===== config.mk =====
export PLATFORM = ihp-sg13g2
export DESIGN_NAME = usb_tx_sequencer
export DESIGN_NICKNAME = d
export VERILOG_FILES = /design/src/rtl/usb_seq_pkg.sv /design/src/rtl/usb_seq_timer.sv /design/src/rtl/usb_tx_sequencer.sv
export SDC_FILE = /design/constraint.sdc
export NUM_CORES = 1
export LEC_CHECK = 0
export ABC_AREA = 1
export CORE_AREA = 20 20 114 117
export CTS_BUF_LIST = sg13g2_buf_2
export CTS_CLUSTER_DIAMETER = 100
export DETAILED_ROUTE_END_ITERATION = 6
export DIE_AREA = 0 0 134 137
export DONT_BUFFER_PORTS = 1
export GPL_TIMING_DRIVEN = 0
export PLACE_DENSITY = 0.81
export REMOVE_ABC_BUFFERS = 1
export SYNTH_ARGS = -nofsm -noshare
export SYNTH_HDL_FRONTEND = slang
export SYNTH_SLANG_ARGS = --single-unit

===== constraint.sdc =====
create_clock -name gclk -period 1.6 [get_ports gclk]
set_clock_uncertainty 0.1 [all_clocks]
set_input_delay 0.32 -clock gclk [delete_from_list [all_inputs] [get_ports gclk]]
set_output_delay 0.32 -clock gclk [all_outputs]
set_load 0.02 [all_outputs]

===== src/rtl/usb_seq_pkg.sv =====
// Shared state encoding, PID constants and helpers for the USB transmit packet sequencer.
package usb_seq_pkg;

  typedef enum logic [2:0] {
    IDLE,
    SYNC,
    WAIT_PID,
    HOLD,
    FETCH,
    WAIT_DATA,
    WAIT_LAST,
    DRAIN
  } seq_state_t;

  localparam logic [7:0] PID_DATA0 = 8'hC3;
  localparam logic [7:0] PID_DATA1 = 8'h4B;
  localparam logic [7:0] PID_IN    = 8'h69;
  localparam logic [7:0] PID_OUT   = 8'hE1;

  localparam int DEF_TIMEOUT = 64;

  // States in which the sequencer is blocked on usb_top and the watchdog runs.
  function automatic logic is_wait_state(input seq_state_t s);
    return (s == WAIT_PID) || (s == WAIT_DATA) || (s == WAIT_LAST) || (s == DRAIN);
  endfunction

endpackage


===== src/rtl/usb_seq_timer.sv =====
// Clearable saturating cycle counter; o_tc is high once the count sits at TIMEOUT-1.
// Clear has priority over enable; the count holds at terminal value until cleared.
module usb_seq_timer #(
  parameter int TIMEOUT = 64
) (
  input  logic i_clk,
  input  logic i_rst_n,
  input  logic i_clr,
  input  logic i_en,
  output logic o_tc
);

  localparam int            CW = (TIMEOUT > 1) ? $clog2(TIMEOUT) : 1;
  localparam logic [CW-1:0] TC = CW'(TIMEOUT - 1);

  logic [CW-1:0] r_cnt;

  always_ff @(posedge i_clk or negedge i_rst_n) begin
    if (!i_rst_n) begin
      r_cnt <= '0;
    end else if (i_clr) begin
      r_cnt <= '0;
    end else if (i_en && (r_cnt != TC)) begin
      r_cnt <= r_cnt + 1'b1;
    end
  end

  assign o_tc = (r_cnt == TC);

endmodule


===== src/rtl/usb_tx_sequencer.sv =====
// Packet-level driver for the usb_top transmit handshake: PID, buffered payload, last-byte, drain.
// Every output is registered; waits on tx_ready_ld / t_lastbit are bounded by a TIMEOUT watchdog.
module usb_tx_sequencer
  import usb_seq_pkg::*;
#(
  parameter int MAX_LEN = 64,
  parameter int ADDR_W  = 6,
  parameter int LEN_W   = 7,
  parameter int TIMEOUT = DEF_TIMEOUT
) (
  input  logic              gclk,
  input  logic              reset_l,
  input  logic              start,
  input  logic [7:0]        pid,
  input  logic [LEN_W-1:0]  len,
  input  logic              crc16_sel,
  input  logic              abort,
  output logic              busy,
  output logic              done,
  output logic              err_timeout,
  output logic              err_len,
  output logic              buf_rd_en,
  output logic [ADDR_W-1:0] buf_addr,
  input  logic [7:0]        buf_data,
  output logic              syn_gen_ld,
  output logic              crc_16,
  output logic              tx_load,
  output logic [7:0]        tx_data,
  output logic              tx_last_byte,
  input  logic              tx_ready_ld,
  input  logic              t_lastbit
);

  seq_state_t        r_state, w_state_nxt;

  logic [7:0]        r_pid;
  logic [LEN_W-1:0]  r_len;
  logic [LEN_W-1:0]  r_idx;
  logic [7:0]        r_hold;
  logic              r_hold_vld;
  logic              r_crc16;

  logic              r_busy, r_done, r_err_to, r_err_len;
  logic              r_buf_rd_en, r_syn_gen_ld, r_tx_load, r_tx_last;
  logic [ADDR_W-1:0] r_buf_addr;
  logic [7:0]        r_tx_data;

  logic              w_busy_nxt, w_done_nxt, w_err_to_nxt, w_err_len_nxt;
  logic              w_buf_rd_en_nxt, w_syn_gen_ld_nxt, w_tx_load_nxt, w_tx_last_nxt;
  logic [ADDR_W-1:0] w_buf_addr_nxt;
  logic [7:0]        w_tx_data_nxt;
  logic              w_accept, w_inc;
  logic              w_tc, w_expired, w_tmr_clr, w_tmr_en;
  logic [7:0]        w_byte;

  // The buffer answers one cycle after the read; bypass the holding register on that first cycle.
  assign w_byte    = r_hold_vld ? r_hold : buf_data;
  assign w_tmr_en  = is_wait_state(r_state);
  assign w_expired = w_tmr_en && w_tc;
  assign w_tmr_clr = (w_state_nxt != r_state) && is_wait_state(w_state_nxt);

  usb_seq_timer #(
    .TIMEOUT (TIMEOUT)
  ) u_timer (
    .i_clk   (gclk),
    .i_rst_n (reset_l),
    .i_clr   (w_tmr_clr),
    .i_en    (w_tmr_en),
    .o_tc    (w_tc)
  );

  always_comb begin
    w_state_nxt      = r_state;
    w_busy_nxt       = r_busy;
    w_done_nxt       = 1'b0;
    w_err_to_nxt     = 1'b0;
    w_err_len_nxt    = 1'b0;
    w_buf_rd_en_nxt  = 1'b0;
    w_syn_gen_ld_nxt = 1'b0;
    w_tx_load_nxt    = 1'b0;
    w_tx_last_nxt    = 1'b0;
    w_buf_addr_nxt   = r_buf_addr;
    w_tx_data_nxt    = r_tx_data;
    w_accept         = 1'b0;
    w_inc            = 1'b0;

    unique case (r_state)
      IDLE: begin
        if (start) begin
          if (len <= LEN_W'(MAX_LEN)) begin
            w_accept         = 1'b1;
            w_state_nxt      = SYNC;
            w_busy_nxt       = 1'b1;
            w_syn_gen_ld_nxt = 1'b1;
          end else begin
            w_err_len_nxt = 1'b1;
          end
        end
      end
      SYNC: w_state_nxt = WAIT_PID;
      WAIT_PID: begin
        if (tx_ready_ld) begin
          w_tx_load_nxt = 1'b1;
          w_tx_data_nxt = r_pid;
          w_state_nxt   = HOLD;
        end
      end
      HOLD: begin
        if (r_idx < r_len) begin
          w_state_nxt     = FETCH;
          w_buf_rd_en_nxt = 1'b1;
          w_buf_addr_nxt  = r_idx[ADDR_W-1:0];
        end else begin
          w_state_nxt = WAIT_LAST;
        end
      end
      FETCH: w_state_nxt = WAIT_DATA;
      WAIT_DATA: begin
        if (tx_ready_ld) begin
          w_tx_load_nxt = 1'b1;
          w_tx_data_nxt = w_byte;
          w_inc         = 1'b1;
          w_state_nxt   = HOLD;
        end
      end
      WAIT_LAST: begin
        if (tx_ready_ld) begin
          w_tx_last_nxt = 1'b1;
          w_state_nxt   = DRAIN;
        end
      end
      DRAIN: begin
        if (t_lastbit) begin
          w_done_nxt  = 1'b1;
          w_busy_nxt  = 1'b0;
          w_state_nxt = IDLE;
        end
      end
      default: begin
        w_state_nxt = IDLE;
        w_busy_nxt  = 1'b0;
      end
    endcase

    // Watchdog outranks the handshake it was guarding.
    if (w_expired) begin
      w_state_nxt   = IDLE;
      w_busy_nxt    = 1'b0;
      w_err_to_nxt  = 1'b1;
      w_tx_load_nxt = 1'b0;
      w_tx_last_nxt = 1'b0;
      w_done_nxt    = 1'b0;
      w_inc         = 1'b0;
      w_tx_data_nxt = r_tx_data;
    end

    if (abort && (r_state != IDLE)) begin
      w_state_nxt      = IDLE;
      w_busy_nxt       = 1'b0;
      w_done_nxt       = 1'b0;
      w_err_to_nxt     = 1'b0;
      w_buf_rd_en_nxt  = 1'b0;
      w_syn_gen_ld_nxt = 1'b0;
      w_tx_load_nxt    = 1'b0;
      w_tx_last_nxt    = 1'b0;
      w_buf_addr_nxt   = r_buf_addr;
      w_tx_data_nxt    = r_tx_data;
      w_inc            = 1'b0;
    end
  end

  always_ff @(posedge gclk or negedge reset_l) begin
    if (!reset_l) begin
      r_state      <= IDLE;
      r_busy       <= 1'b0;
      r_done       <= 1'b0;
      r_err_to     <= 1'b0;
      r_err_len    <= 1'b0;
      r_buf_rd_en  <= 1'b0;
      r_syn_gen_ld <= 1'b0;
      r_tx_load    <= 1'b0;
      r_tx_last    <= 1'b0;
      r_buf_addr   <= '0;
      r_tx_data    <= 8'h00;
    end else begin
      r_state      <= w_state_nxt;
      r_busy       <= w_busy_nxt;
      r_done       <= w_done_nxt;
      r_err_to     <= w_err_to_nxt;
      r_err_len    <= w_err_len_nxt;
      r_buf_rd_en  <= w_buf_rd_en_nxt;
      r_syn_gen_ld <= w_syn_gen_ld_nxt;
      r_tx_load    <= w_tx_load_nxt;
      r_tx_last    <= w_tx_last_nxt;
      r_buf_addr   <= w_buf_addr_nxt;
      r_tx_data    <= w_tx_data_nxt;
    end
  end

  always_ff @(posedge gclk or negedge reset_l) begin
    if (!reset_l) begin
      r_pid      <= 8'h00;
      r_len      <= '0;
      r_idx      <= '0;
      r_crc16    <= 1'b0;
      r_hold     <= 8'h00;
      r_hold_vld <= 1'b0;
    end else begin
      if (w_accept) begin
        r_pid   <= pid;
        r_len   <= len;
        r_crc16 <= crc16_sel;
        r_idx   <= '0;
      end else if (w_inc) begin
        r_idx <= r_idx + 1'b1;
      end
      if (r_state == FETCH) begin
        r_hold_vld <= 1'b0;
      end else if ((r_state == WAIT_DATA) && !r_hold_vld) begin
        r_hold     <= buf_data;
        r_hold_vld <= 1'b1;
      end
    end
  end

  assign busy         = r_busy;
  assign done         = r_done;
  assign err_timeout  = r_err_to;
  assign err_len      = r_err_len;
  assign buf_rd_en    = r_buf_rd_en;
  assign buf_addr     = r_buf_addr;
  assign syn_gen_ld   = r_syn_gen_ld;
  assign crc_16       = r_crc16;
  assign tx_load      = r_tx_load;
  assign tx_data      = r_tx_data;
  assign tx_last_byte = r_tx_last;

endmodule


Yosys cells after proc, flatten, opt, wreduce, memory -nomap -nowiden --
Cells that the tools add are included.
Storage, ports and cells: bits in registers 63, bits in latches 0, bits in writable memories 0, memory bits (read-only) 0, word-level logic and storage cells 119, memories 0
Operators by class: add/sub/neg operators 2, multiply operators 0, divide/modulo/power cells 0, order comparisons 2, equal/unequal tests 19, shifts and indexed selects 0, multiplexer cells 51, bitwise gates (word level) 3, reductions and logical operators 24
Operators with widths (count):
- two-way mux 1 bit | 33
- two-way mux 8 bit | 3
- equality test 3 bit (second input constant) | 7
- two-way mux 3 bit | 7
- one-hot mux 3 bit (7 select lines) | 1
- one-hot mux 8 bit (2 select lines) | 1
- two-way mux 7 bit | 2
- two-way mux 6 bit | 2
- equality test 3 x 2 -> 1 bit (second input constant) | 3
- inequality test 4 bit (second input constant) | 2
- nonzero test 2 bit | 4
- adder 7 x 1 -> 7 bit (second input constant) | 1
- less-or-equal comparator 7 bit (second input constant) | 1
- less-than comparator 7 bit | 1
- adder 6 x 1 -> 6 bit (second input constant) | 1
- equality test 6 bit (second input constant) | 1
- logical OR 1 bit | 6
- inequality test 6 bit (second input constant) | 1
- logical AND 1 bit | 5
- AND reduction 5 bit | 1
- inequality test 2 bit (second input constant) | 2
- inequality test 4 x 3 -> 1 bit (second input constant) | 1
- AND reduction 4 bit | 1
- nonzero test 4 bit | 1
- other kinds (11) | 13

Longest topological paths before layout --
Gate-level depths: netlist of the first run.
depth in word-level cells 13, depth in mapped cells 16, gate-level depth less buffers 16

Hierarchy --
A second synthesis of the first run with hierarchy kept.
Second synthesis, totals: cells, all modules 322, area, all modules 5421.0 µm²
Modules (own cells, without submodules):
- usb_tx_sequencer | instances 1, cells an instance 278, area each 4815.0 µm², sequential area each 2792.4 µm²
- usb_seq_timer | instances 1, cells an instance 44, area each 606.0 µm², sequential area each 293.9 µm²

Worst setup path after synthesis of the first run --
OpenSTA, ideal clock, no wires.
path type register -> register, start register r_state[1], end register u_timer.r_cnt[0], setup time 0.121 ns, arrival time 1.155 ns, data required time 1.379 ns, slack 0.224 ns, stages on the path, launching flop included 14, path buffers 0, period minus slack after synthesis 1.376 ns, path through dfrbpq_1 -> inv_4 -> nand2_2 -> o21ai_1 -> nor2b_2 -> nand2_1 -> nand2_1 -> nand2_2 -> nor2_1 -> nand2_1 -> nand2_1 -> nand2_1 -> nor2b_2 -> nor2b_1
Between the ends: word-level cells in the longest chain between the ends 13, elaborated cells on any way between the ends 35
Ends and longest elaborated chain:
- from (decl) | line usb_tx_sequencer.sv:34 | seq_state_t r_state, w_state_nxt;
- from (signal assigned) | line usb_tx_sequencer.sv:186 | r_state <= w_state_nxt;
- parallel branches: the longest is 13 deep, another holds one-hot mux 3 bit (7 select lines)
- to (signal assigned) | line usb_seq_timer.sv:24 | r_cnt <= r_cnt + 1'b1;
- to (decl) | line usb_seq_timer.sv:16 | logic [CW-1:0] r_cnt;
Several ways; the timed one is not identified. A chain may end at the register's enable or synchronous reset.

Worst setup path after layout of the first run --
start register r_state[1], end register r_tx_data[1] (netlist: tx_data[1])
Between the ends: word-level cells in the longest chain between the ends 7, elaborated cells on any way between the ends 17
Ends and longest elaborated chain:
- equality test 3 x 2 -> 1 bit / equality test 3 bit (equally long branches) | line usb_seq_pkg.sv:24, usb_tx_sequencer.sv:87
- logical OR 1 bit (3 in series) | line usb_seq_pkg.sv:24 | return (s == WAIT_PID) || (s == WAIT_DATA) || (s == WAIT_LAST) || (s == DRAIN);
- logical AND 1 bit | line usb_tx_sequencer.sv:59 | assign w_expired = w_tmr_en && w_tc;
- inverter 1 bit (no source line)
- AND reduction 5 bit (no source line)
- to (signal assigned) | line usb_tx_sequencer.sv:196 | r_tx_data <= w_tx_data_nxt;
- to (decl) | line usb_tx_sequencer.sv:46 | logic [7:0] r_tx_data;
Parallel ways exist; a longest one is shown, timed or not.

==> key figures, run 1 <==
CTS
  – Clock Tree Buf Depth: 2
  – TritonCTS Buffers: 17
  – Root buf cell: buf_2
  – Reg clk slew, reported paths: about 0.05 ns
  – Max H-tree Level: 4
  – CTS tree: built
  – Clock latency on the worst-skew pair: between 0.3 and 0.4 ns
  – CTS Sinks: 63

Floorplanning
  – Io pins: 53
  – Well Taps: 0
  – Row cnt: 24
  – Die Ht: 137 um
  – Die Wd: 134 um
  – Total die area: between 15000 and 20000 sq um
  – Core area: approximately 8500 sq um
  – Starting Density: ~63%

Hold path
  – Min-Delay Startpoint: start
  – Hold WC Path Type: in -> reg
  – WHS Endpoint: err_len
  – Hold Path Depth: 3

Yosys
  – Ys Warns: 1
  – Largest family of logic cells by synthesized area: simple AND/OR/NAND/NOR gates
  – Complex-gate fraction of the synthesized area: between 9 and 10%
  – Register bit total from synthesis: 63
  – Post-synthesis simple-gate area fraction: a little under a fifth
  – Top cells by area, synth: dfrbpq_1, mux2_1, nand2_1, nor2_1, inv_1
  – Unique masters post-synth: 27
  – Top FF cell, synth: dfrbpq_1
  – Mapped Cells: around 310
  – XOR/XNOR Fraction of Synth Area: less than 1%
  – Mux share of post-synthesis cell area: between 7 and 8%
  – Synthesized area: ~5300 sq um
  – Seq/Total Area, Yosys: between 50% and 60%
  – Cell taking the most area after synthesis: dfrbpq_1
  – Yosys top cell area share: roughly 58%
  – Mean Syn Cell Area: 17.1 sq um

Critical path
  – CP max stage cell: dfrbpq_2
  – Worst path most repeated cell: buf_1
  – WP data required: approximately 1.7 ns
  – Crit Path Class: reg -> reg
  – Peak fanout along the critical path: 8
  – CP max stage delay: 0.22 ns
  – Critical Path Start Type: flop
  – Reg2reg end: tx_data[1]
  – Crit path capture type: flop
  – Reg2Reg Setup Slack: between 0.07 and 0.08 ns
  – Critical path arrival: around 1.6 ns
  – Reg2reg start: r_state[1]
  – Worst R2R Path Depth: 8
  – Worst-path cell chain: inv_4 -> nand2_2 -> o21ai_1 -> nor2b_2 -> buf_1 -> nand2_1 -> buf_1 -> mux2_1

Place
  – IO Port Bufs: 0
  – Detail Placement HPWL: approximately 6.3 mm
  – Gpl congestion: 0.506
  – Area after DPL: approximately 5400 sq um

Routing
  – First DRT Iteration DRCs: 153
  – WL Metal3: roughly 4 mm
  – Via density: slightly below 6
  – Metal4 routed WL: ~330 um
  – Drt total wl: 9.40 mm
  – Wire length per cell: 24.5 um
  – Drt first pass iters: 4
  – Routed Antenna Nets: 0
  – Wl on Metal2: between 5 and 6 mm
  – DRC: 0
  – Via count: between 2000 and 2500

Finish
  – Commonest cells after routing, fill and taps aside: dfrbpq_1, nand2_1, inv_1, dlygate4sd3_1
  – N_diodes: 0
  – Final instance area: ~6300 sq um
  – Nets: between 400 and 500
  – Commonest non-fill, non-tap cell in the layout: dfrbpq_1
  – Area growth from synthesis to layout: 17.1%
  – Share of layout cells above drive strength 1: between 10% and 20%

Power
  – Max IR drop VDD: 5.80 mV
  – Combinational power share: between 20% and 30%
  – Tot Pwr: roughly 5.1 mW
  – P_leak: approximately 180 nW
  – Internal power: 3.77 mW
  – Clock network power share: a little over a tenth
  – Sequential power share: 64.7%
  – Sw frac: 25.9%
  – Pwr per Cell Area: between 800 and 900 nW/um^2
  – Psw: around 1.3 mW

Global route
  – First-pass GRT wire length: roughly 14 mm
  – Largest net degree at the start of global routing: 64
  – Vias in the first global route: around 2200
  – Antenna violations before repair: 0
  – Remaining Overflow, GRT: 0
  – GRT Util Overall: 6.76%

Timing
  – Setup violators final: 0
  – Tmin final: 1.53 ns
  – Hold Slack: between 0.06 and 0.07 ns
  – Worst-margin pin slew: approximately 0.5 ns
  – Max-fanout violation count: 5
  – Slew Limit Headroom: between 80% and 90%
  – Slew Limit Fails: 0
  – Achievable clock frequency: 654 MHz
  – Setup_tns: 0 ns
  – Final hold viol count: 0
  – Final period util: a little over nine tenths

Status
  – Failing checks: max-fanout violations
  – Status: finished, violations left

Job
  – # Max-Cap Violations: 0
[repair_timing]
item,4_1_cts,5_1_grt
gates resized for setup,8,16
hold buffers,4,27
pin swaps,1,10
gates cloned,0,0
endpoints found under the hold margin,4,40
setup endpoints to repair,17,21
setup buffers,1,18
[routing by layer]
| layer | part of all wire, % | global-route usage [%] |
|---|---|---|
| Metal3 | 43 | 10.7 |
| Metal4 | 3.6 | 0 |
| Metal5 | 0 | 0 |
| Metal2 | 54 | 17.0 |
[flip-flops by register name (all words and copies together), names as in the netlist]
| signal | count |
|---|---|
| syn_gen_ld | 1 |
| r_len | 7 |
| busy | 1 |
| u_timer.r_cnt | 6 |
| r_hold | 8 |
| r_state | 3 |
| r_pid | 8 |
| tx_load | 1 |
| tx_last_byte | 1 |
| r_hold_vld | 1 |
| done | 1 |
| buf_rd_en | 1 |
| err_timeout | 1 |
| crc_16 | 1 |
| buf_addr | 6 |
| err_len | 1 |
| r_idx | 7 |
| tx_data | 8 |
[power groups by stage]
stage	clock [mW]	sequential, mW	combinational, mW
floorplan	0	3.23	0.867
global placement	0	3.32	0.991
detailed placement	0	3.33	1.05
CTS	0.535	3.31	1.07
global route	0.597	3.35	1.42
finish	0.527	3.29	1.27
[cell type report]
class / instances / area [sq um]
flip-flops and latches: 63 / 3090
fillers: 363 / 2230
multi-input cells: 201 / 2020
repair buffers: 61 / 758
inverters: 41 / 238
clock buffers: 17 / 154
clock inverters: 1 / 5.44
[per-stage QoR]
step	setup slack [ns]	cells	util, %
5_1_grt	-0.0613	384	73.8
3_5_place_dp	-0.271	317	63.2
4_1_cts	0.0128	339	66.1
2_1_floorplan	-0.0239	305	-
6_report	0.0718	384	73.8
3_3_place_gp	-0.316	305	62.2
[cell usage after synthesis, types with 3 or more instances]
cell type and instances:
dfrbpq_1 63, nand2_1 49, inv_1 37, nor2_1 30, mux2_1 22, o21ai_1 22
a21oi_1 16, nand3_1 12, a22oi_1 11, nor3_1 10, nor2b_1 9, buf_1 5
nand2b_1 4, inv_2 3, nand2_2 3
[how the worst max path moves through the flow]
stage | to | slack (ns) | startpoint | depth (start not counted)
after floorplan | u_timer.r_cnt[0] | -0.02 | len[2] | 14
after global placement | u_timer.r_cnt[5] | -0.32 | len[2] | 14
after detailed placement | u_timer.r_cnt[2] | -0.27 | len[2] | 15
after CTS | u_timer.r_cnt[3] | 0.01 | r_state[0] | 14
after global routing | r_idx[6] | -0.06 | r_state[1] | 10
final | tx_data[1] | 0.07 | r_state[1] | 8
[cells by family after synthesis]
family	count (synthesis)
AND/OR/NAND/NOR	125
buffers and inverters	49
flip-flops	63
multiplexers	22
XOR/XNOR	3
AO/OA/AOI/OAI	51
[critical path, delay by kind of cell (launching register included)]
kind / cells / cell delay (ns)
and+or+nand+nor: 3 / 0.40
buffers and inverters: 3 / 0.37
DFF: 1 / 0.22
muxes: 1 / 0.18
AOI/OAI and AO/OA: 1 / 0.15
No activity file was read; power rests on OpenSTA's default activity.
==> run 2, diff against run 1 <==
--- a/config.mk
+++ b/config.mk
@@ -6,14 +6,16 @@
 export NUM_CORES = 1
 export LEC_CHECK = 0
 export ABC_AREA = 1
-export CORE_AREA = 20 20 114 117
+export BUFFER_PORTS_ARGS = -buffer_cell sg13g2_buf_2
+export CELL_PAD_IN_SITES_DETAIL_PLACEMENT = 0
+export CELL_PAD_IN_SITES_GLOBAL_PLACEMENT = 2
+export CORE_AREA = 20 20 140 143
 export CTS_BUF_LIST = sg13g2_buf_2
 export CTS_CLUSTER_DIAMETER = 100
 export DETAILED_ROUTE_END_ITERATION = 6
-export DIE_AREA = 0 0 134 137
-export DONT_BUFFER_PORTS = 1
+export DIE_AREA = 0 0 160 163
 export GPL_TIMING_DRIVEN = 0
-export PLACE_DENSITY = 0.81
+export PLACE_DENSITY_LB_ADDON = 0.1
 export REMOVE_ABC_BUFFERS = 1
 export SYNTH_ARGS = -nofsm -noshare
 export SYNTH_HDL_FRONTEND = slang
==> run 2 against run 1 <==
The run still ends with max-fanout violations unresolved. Utilization shrank 27 points. Combinational power grew 31%. Sequential cell count is the same. Via count grew 8.1%. Sequential share of layout area shrank 1.8 points. Critical endpoint is now u_timer.r_cnt[0].
==> key figures, run 2 (same netlist as run 1, synthesis figures left out) <==
Status
  – Status: finished, violations left
  – Failing checks: max-fanout violations

Hold path
  – Hold WC Path Type: in -> reg

Routing
  – Via count: ~2500
  – Via density: about 5.6
  – Wire length per cell: about 25 um
  – Drt total wl: between 10 and 15 mm
  – DRC: 0
  – Drt first pass iters: 4
  – Routed Antenna Nets: 0
  – First DRT Iteration DRCs: 91

Floorplanning
  – Starting Density: a little under two fifths
  – Row cnt: 31
  – Well Taps: 0
  – Io pins: 53
  – Core area: between 10000 and 15000 sq um
  – Total die area: about 26000 sq um
  – Die Ht: approximately 160 um
  – Die Wd: approximately 160 um

Place
  – Pre-CTS WS: -0.585 ns
  – IO Port Bufs: 52
  – Gpl congestion: a little under 0.5
  – Detail Placement HPWL: ~8 mm

Timing
  – Worst-margin pin slew: between 0.4 and 0.5 ns
  – Setup violators final: 0
  – RSZ-0062 raised after global routing: true
  – Final period util: 93.8%
  – Tmin final: about 1.5 ns
  – Final hold viol count: 0
  – Slew Limit Fails: 0
  – Achievable clock frequency: roughly 670 MHz
  – Final Worst Setup Slack: a little under 0.1 ns
  – Max-fanout violation count: 1
  – Slew Limit Headroom: ~83%

Global route
  – Metal3 track demand over resource: 9.99%
  – GRT Util Overall: 5.78%
  – Largest net degree at the start of global routing: 17
  – First-pass GRT wire length: 16.5 mm
  – Busiest grt layer: Metal2
  – Antenna violations before repair: 0
  – Remaining Overflow, GRT: 0
  – GRT Metal2 Usage: between 10 and 15%
  – Metal4 usage: 0%
  – Vias in the first global route: approximately 2600

Power
  – Sequential power share: between 50 and 60%
  – Internal power: slightly below 4 mW
  – Clock network power share: between 10% and 20%
  – Pwr per Cell Area: slightly above 800 nW/um^2
  – Psw: ~1.4 mW
  – Combinational power share: between 30% and 40%
  – Max IR drop VDD: 19.1 mV
  – P_leak: 491 nW
  – Sw frac: about a quarter

Critical path
  – Crit Path Class: reg -> reg
  – Crit path capture type: flop
  – WP data required: around 1.7 ns
  – Critical Path Start Type: flop
  – Critical path arrival: approximately 1.6 ns
  – Peak fanout along the critical path: 6

CTS
  – TritonCTS Buffers: 17
  – Clock latency on the worst-skew pair: approximately 0.32 ns
  – Hold buffer count at cts: 0
  – Root buf cell: buf_2
  – Reg clk slew, reported paths: ~0.06 ns
  – CTS Sinks: 63
  – Clock Tree Buf Depth: 2
  – Max H-tree Level: 4
  – CTS tree: built

Finish
  – Nets: between 400 and 500
  – Filler cell count: around 900
  – Area growth from synthesis to layout: 21.6%
  – Final Util: about 46%
  – N_diodes: 0
  – Reg area: approximately 3100 sq um
  – Commonest non-fill, non-tap cell in the layout: buf_2
  – Share of layout cells above drive strength 1: 26.9%
  – Commonest cells after routing, fill and taps aside: buf_2, dfrbpq_1, buf_1, inv_1, nand2_1
  – Area of the multi-input gates: between 2000 and 2500 sq um

Job
  – # Max-Cap Violations: 0
[run 2: cell type report]
cell class,count,share of cell area (%)
clock buffer,17,2.37
clock inverter,1,0.0837
inverter,41,3.68
multi-input combinational,201,31.4
sequential,63,47.6
timing repair buffer,112,14.9
[run 2: repair_timing]
item	4_1_cts	5_1_grt
pin swaps	4	15
setup buffers	15	24
setup endpoints to repair	37	25
gates resized for setup	18	24
[run 2: worst max-delay path: stages, from the launching register on]
cell and delay, ns:
dfrbpq_2 0.22, inv_4 0.03, nand2_2 0.07, o21ai_1 0.16, nor2b_2 0.22, buf_2 0.12
nand3_1 0.08, nand2_2 0.06, nor2_2 0.04, nand2_2 0.03, nand2_2 0.04, nand2_2 0.03
nor2b_2 0.15, nor2b_1 0.05
[run 2: stage by stage]
| stage | std cells | total power, mW | instance area (sq um) | hold slack (ns) | TNS, ns |
|---|---|---|---|---|---|
| floorplan | 305 | 4.10 | 5280 | 0.180 | -0.143 |
| global placement | 357 | 4.54 | 5750 | 0.194 | -9.40 |
| detailed placement | 380 | 4.58 | 5920 | 0.192 | -9.22 |
| CTS | 413 | 5.23 | 6250 | 0.0436 | 0 |
| global route | 435 | 5.66 | 6500 | 0.0161 | -0.140 |
| finish | 435 | 5.34 | 6500 | 0.0680 | 0 |
[run 2: power by group through the flow]
stage / sequential [mW] / combinational [mW] / clock, mW
floorplan: 3.23 / 0.867 / 0
global placement: 3.16 / 1.39 / 0
detailed placement: 3.16 / 1.42 / 0
CTS: 3.12 / 1.53 / 0.579
global route: 3.16 / 1.86 / 0.642
finish: 3.12 / 1.66 / 0.557
[run 2: layer usage]
layer,up-vias,share of wire (%),wire (um)
Metal1,1317,-,-
Metal2,1088,50,5440
Metal3,44,47,5100
Metal4,6,2.2,239
Metal5,-,0.14,15
[run 2: path summary, 6_finish.rpt]
path	start	end	slack, ns	cells after the start
worst max-delay path	r_state[0]	u_timer.r_cnt[0]	0.1	13
worst min-delay path	buf_data[6]	r_hold[6]	0.07	3
worst max register to register	r_state[0]	u_timer.r_cnt[0]	0.1	13
worst min register to register	buf_addr[2]	buf_addr[2]	0.21	2
max in group asynchronous	reset_l	buf_rd_en	0.47	5
min in group asynchronous	reset_l	tx_data[5]	0.36	3
==> run 3, diff against run 2 <==
--- a/config.mk
+++ b/config.mk
@@ -15,7 +15,7 @@
 export DETAILED_ROUTE_END_ITERATION = 6
 export DIE_AREA = 0 0 160 163
 export GPL_TIMING_DRIVEN = 0
-export PLACE_DENSITY_LB_ADDON = 0.1
+export PLACE_DENSITY = 0.91
 export REMOVE_ABC_BUFFERS = 1
 export SYNTH_ARGS = -nofsm -noshare
 export SYNTH_HDL_FRONTEND = slang
==> run 3 against run 2 <==
Combinational power down 5%. Routed wire length down 6.3%. Non-clock buffer count down 14. Setup slack better by 0.0082 ns. Cell area down 2.5%. First-iteration DRC count down 7.7%. Clock-buffer cell count unchanged. The run still ends with max-fanout violations unresolved. Worst hold slack about the same. Global-route usage down 0.42 points. Sequential share of layout area up 1.2 points. Fmax up 0.55%. Die area unchanged.
==> key figures, run 3 (same netlist as run 1, synthesis figures left out) <==
Routing
  – Metal4 routed WL: 144 um
  – First DRT Iteration DRCs: 84
  – Wl on Metal2: around 5.4 mm
  – Via density: 5.63
  – Drt first pass iters: 4
  – WL Metal3: 4.62 mm
  – Drt total wl: 10.1 mm
  – Routed Antenna Nets: 0
  – Via count: approximately 2400
  – Wire length per cell: 24.0 um
  – DRC: 0

Global route
  – First-pass GRT wire length: ~15 mm
  – Remaining Overflow, GRT: 0
  – Metal4 usage: 0%
  – Vias in the first global route: around 2400
  – Antenna violations before repair: 0
  – Largest net degree at the start of global routing: 17
  – GRT Metal2 Usage: approximately an eighth
  – Busiest grt layer: Metal2
  – GRT Util Overall: 5.36%
  – Metal3 track demand over resource: approximately 9%

Place
  – Gpl congestion: roughly 0.49
  – Detail Placement HPWL: between 7 and 8 mm
  – IO Port Bufs: 52
  – Area after DPL: 5910 sq um

CTS
  – Max H-tree Level: 4
  – Clock Tree Buf Depth: 2
  – Root buf cell: buf_2
  – Reg clk slew, reported paths: approximately 0.050 ns
  – Clock latency on the worst-skew pair: about 0.32 ns
  – TritonCTS Buffers: 17
  – CTS Sinks: 63
  – CTS tree: built
  – Hold buffer count at cts: 0

Hold path
  – Hold WC Path Type: in -> reg
  – Hold Path Depth: 3

Power
  – Max IR drop VDD: just over 7 mV
  – P_leak: about 510 nW
  – Pwr per Cell Area: about 830 nW/um^2

Floorplanning
  – Row cnt: 31
  – Die Ht: approximately 160 um
  – Starting Density: a little under two fifths
  – Die Wd: about 160 um
  – Total die area: 26100 sq um
  – Well Taps: 0
  – Core area: about 14000 sq um
  – Io pins: 53

Finish
  – Nets: around 450
  – Commonest cells after routing, fill and taps aside: buf_2, dfrbpq_1, nand2_1, buf_1, inv_1
  – Commonest non-fill, non-tap cell in the layout: buf_2
  – Final instance area: 6340 sq um
  – Share of layout cells above drive strength 1: about a quarter
  – Filler cell count: ~870
  – N_diodes: 0
  – Area growth from synthesis to layout: 18.6%

Critical path
  – Peak fanout along the critical path: 6
  – Critical path arrival: 1.57 ns
  – Worst R2R Path Depth: 10
  – WP data required: 1.68 ns
  – Critical Path Start Type: flop
  – Crit path capture type: flop
  – Crit Path Class: reg -> reg

Timing
  – Worst-margin pin slew: roughly 0.41 ns
  – Setup violators final: 0
  – Slew Limit Fails: 0
  – Slew Limit Headroom: between 80% and 90%
  – Achievable clock frequency: 670 MHz
  – Hold Slack: approximately 0.068 ns
  – Final period util: between 90% and 100%
  – Final hold viol count: 0
  – Tmin final: between 1 and 1.5 ns
  – Max-fanout violation count: 1
  – Setup_tns: 0 ns

Status
  – Failing checks: max-fanout violations
  – Status: finished, violations left

Job
  – # Max-Cap Violations: 0
==> run 3: per-layer routing <==
metal | part of all wire, % | vias up
Metal2 | 53 | 1053
Metal3 | 46 | 26
Metal1 | - | 1292
Metal4 | 1.4 | 0
Metal5 | 0 | -
==> run 3: path summary, 6_finish.rpt <==
kind | slack, ns | start | end
min in group asynchronous | 0.24 | reset_l | syn_gen_ld
max in group asynchronous | 0.61 | reset_l | tx_last_byte
max reg2reg | 0.11 | r_state[0] | r_idx[3]
min | 0.07 | buf_data[2] | r_hold[2]
min reg2reg | 0.21 | buf_addr[2] | buf_addr[2]
max | 0.11 | r_state[0] | r_idx[3]
==> run 3: critical path, stage by stage (launching register included) <==
cell	delay [ns]
dfrbpq_2	0.22
inv_4	0.04
nand2_2	0.08
o21ai_1	0.14
nor2b_2	0.22
inv_2	0.07
nor2_2	0.08
nor2_1	0.04
inv_1	0.06
nand4_1	0.14
a221oi_1	0.17
==> run 3: final cells by class <==
type / instances / area, sq um / area share [%]
clock buffer: 17 / 154 / 2.43
sequential: 63 / 3090 / 48.8
inverter: 41 / 241 / 3.81
multi-input combinational: 201 / 1990 / 31.3
timing repair buffer: 98 / 862 / 13.6
clock inverter: 1 / 5.44 / 0.0858
==> run 3: metrics by stage <==
stage | utilization, % | setup slack (ns) | total power [mW] | std cells
2_1_floorplan | - | -0.0239 | 4.10 | 305
3_3_place_gp | 41.1 | -0.414 | 4.52 | 357
3_5_place_dp | 42.2 | -0.452 | 4.57 | 379
4_1_cts | 43.7 | 0.00668 | 5.15 | 399
5_1_grt | 45.3 | -0.00461 | 5.52 | 421
6_report | 45.3 | 0.107 | 5.24 | 421
==> run 3: timing repair <==
action	CTS	global route
setup endpoints to repair	34	23
resized for setup	15	12
hold endpoints to repair	0	0
setup buffers	2	22
gates cloned	0	0
pin swaps	2	11
==> run 3: power by group <==
part           internal [mW]  switching, mW  total (mW)
combinational          0.752          0.821        1.57
sequential              2.92          0.196        3.12
clock                  0.207          0.338       0.546
total                   3.88           1.35        5.24
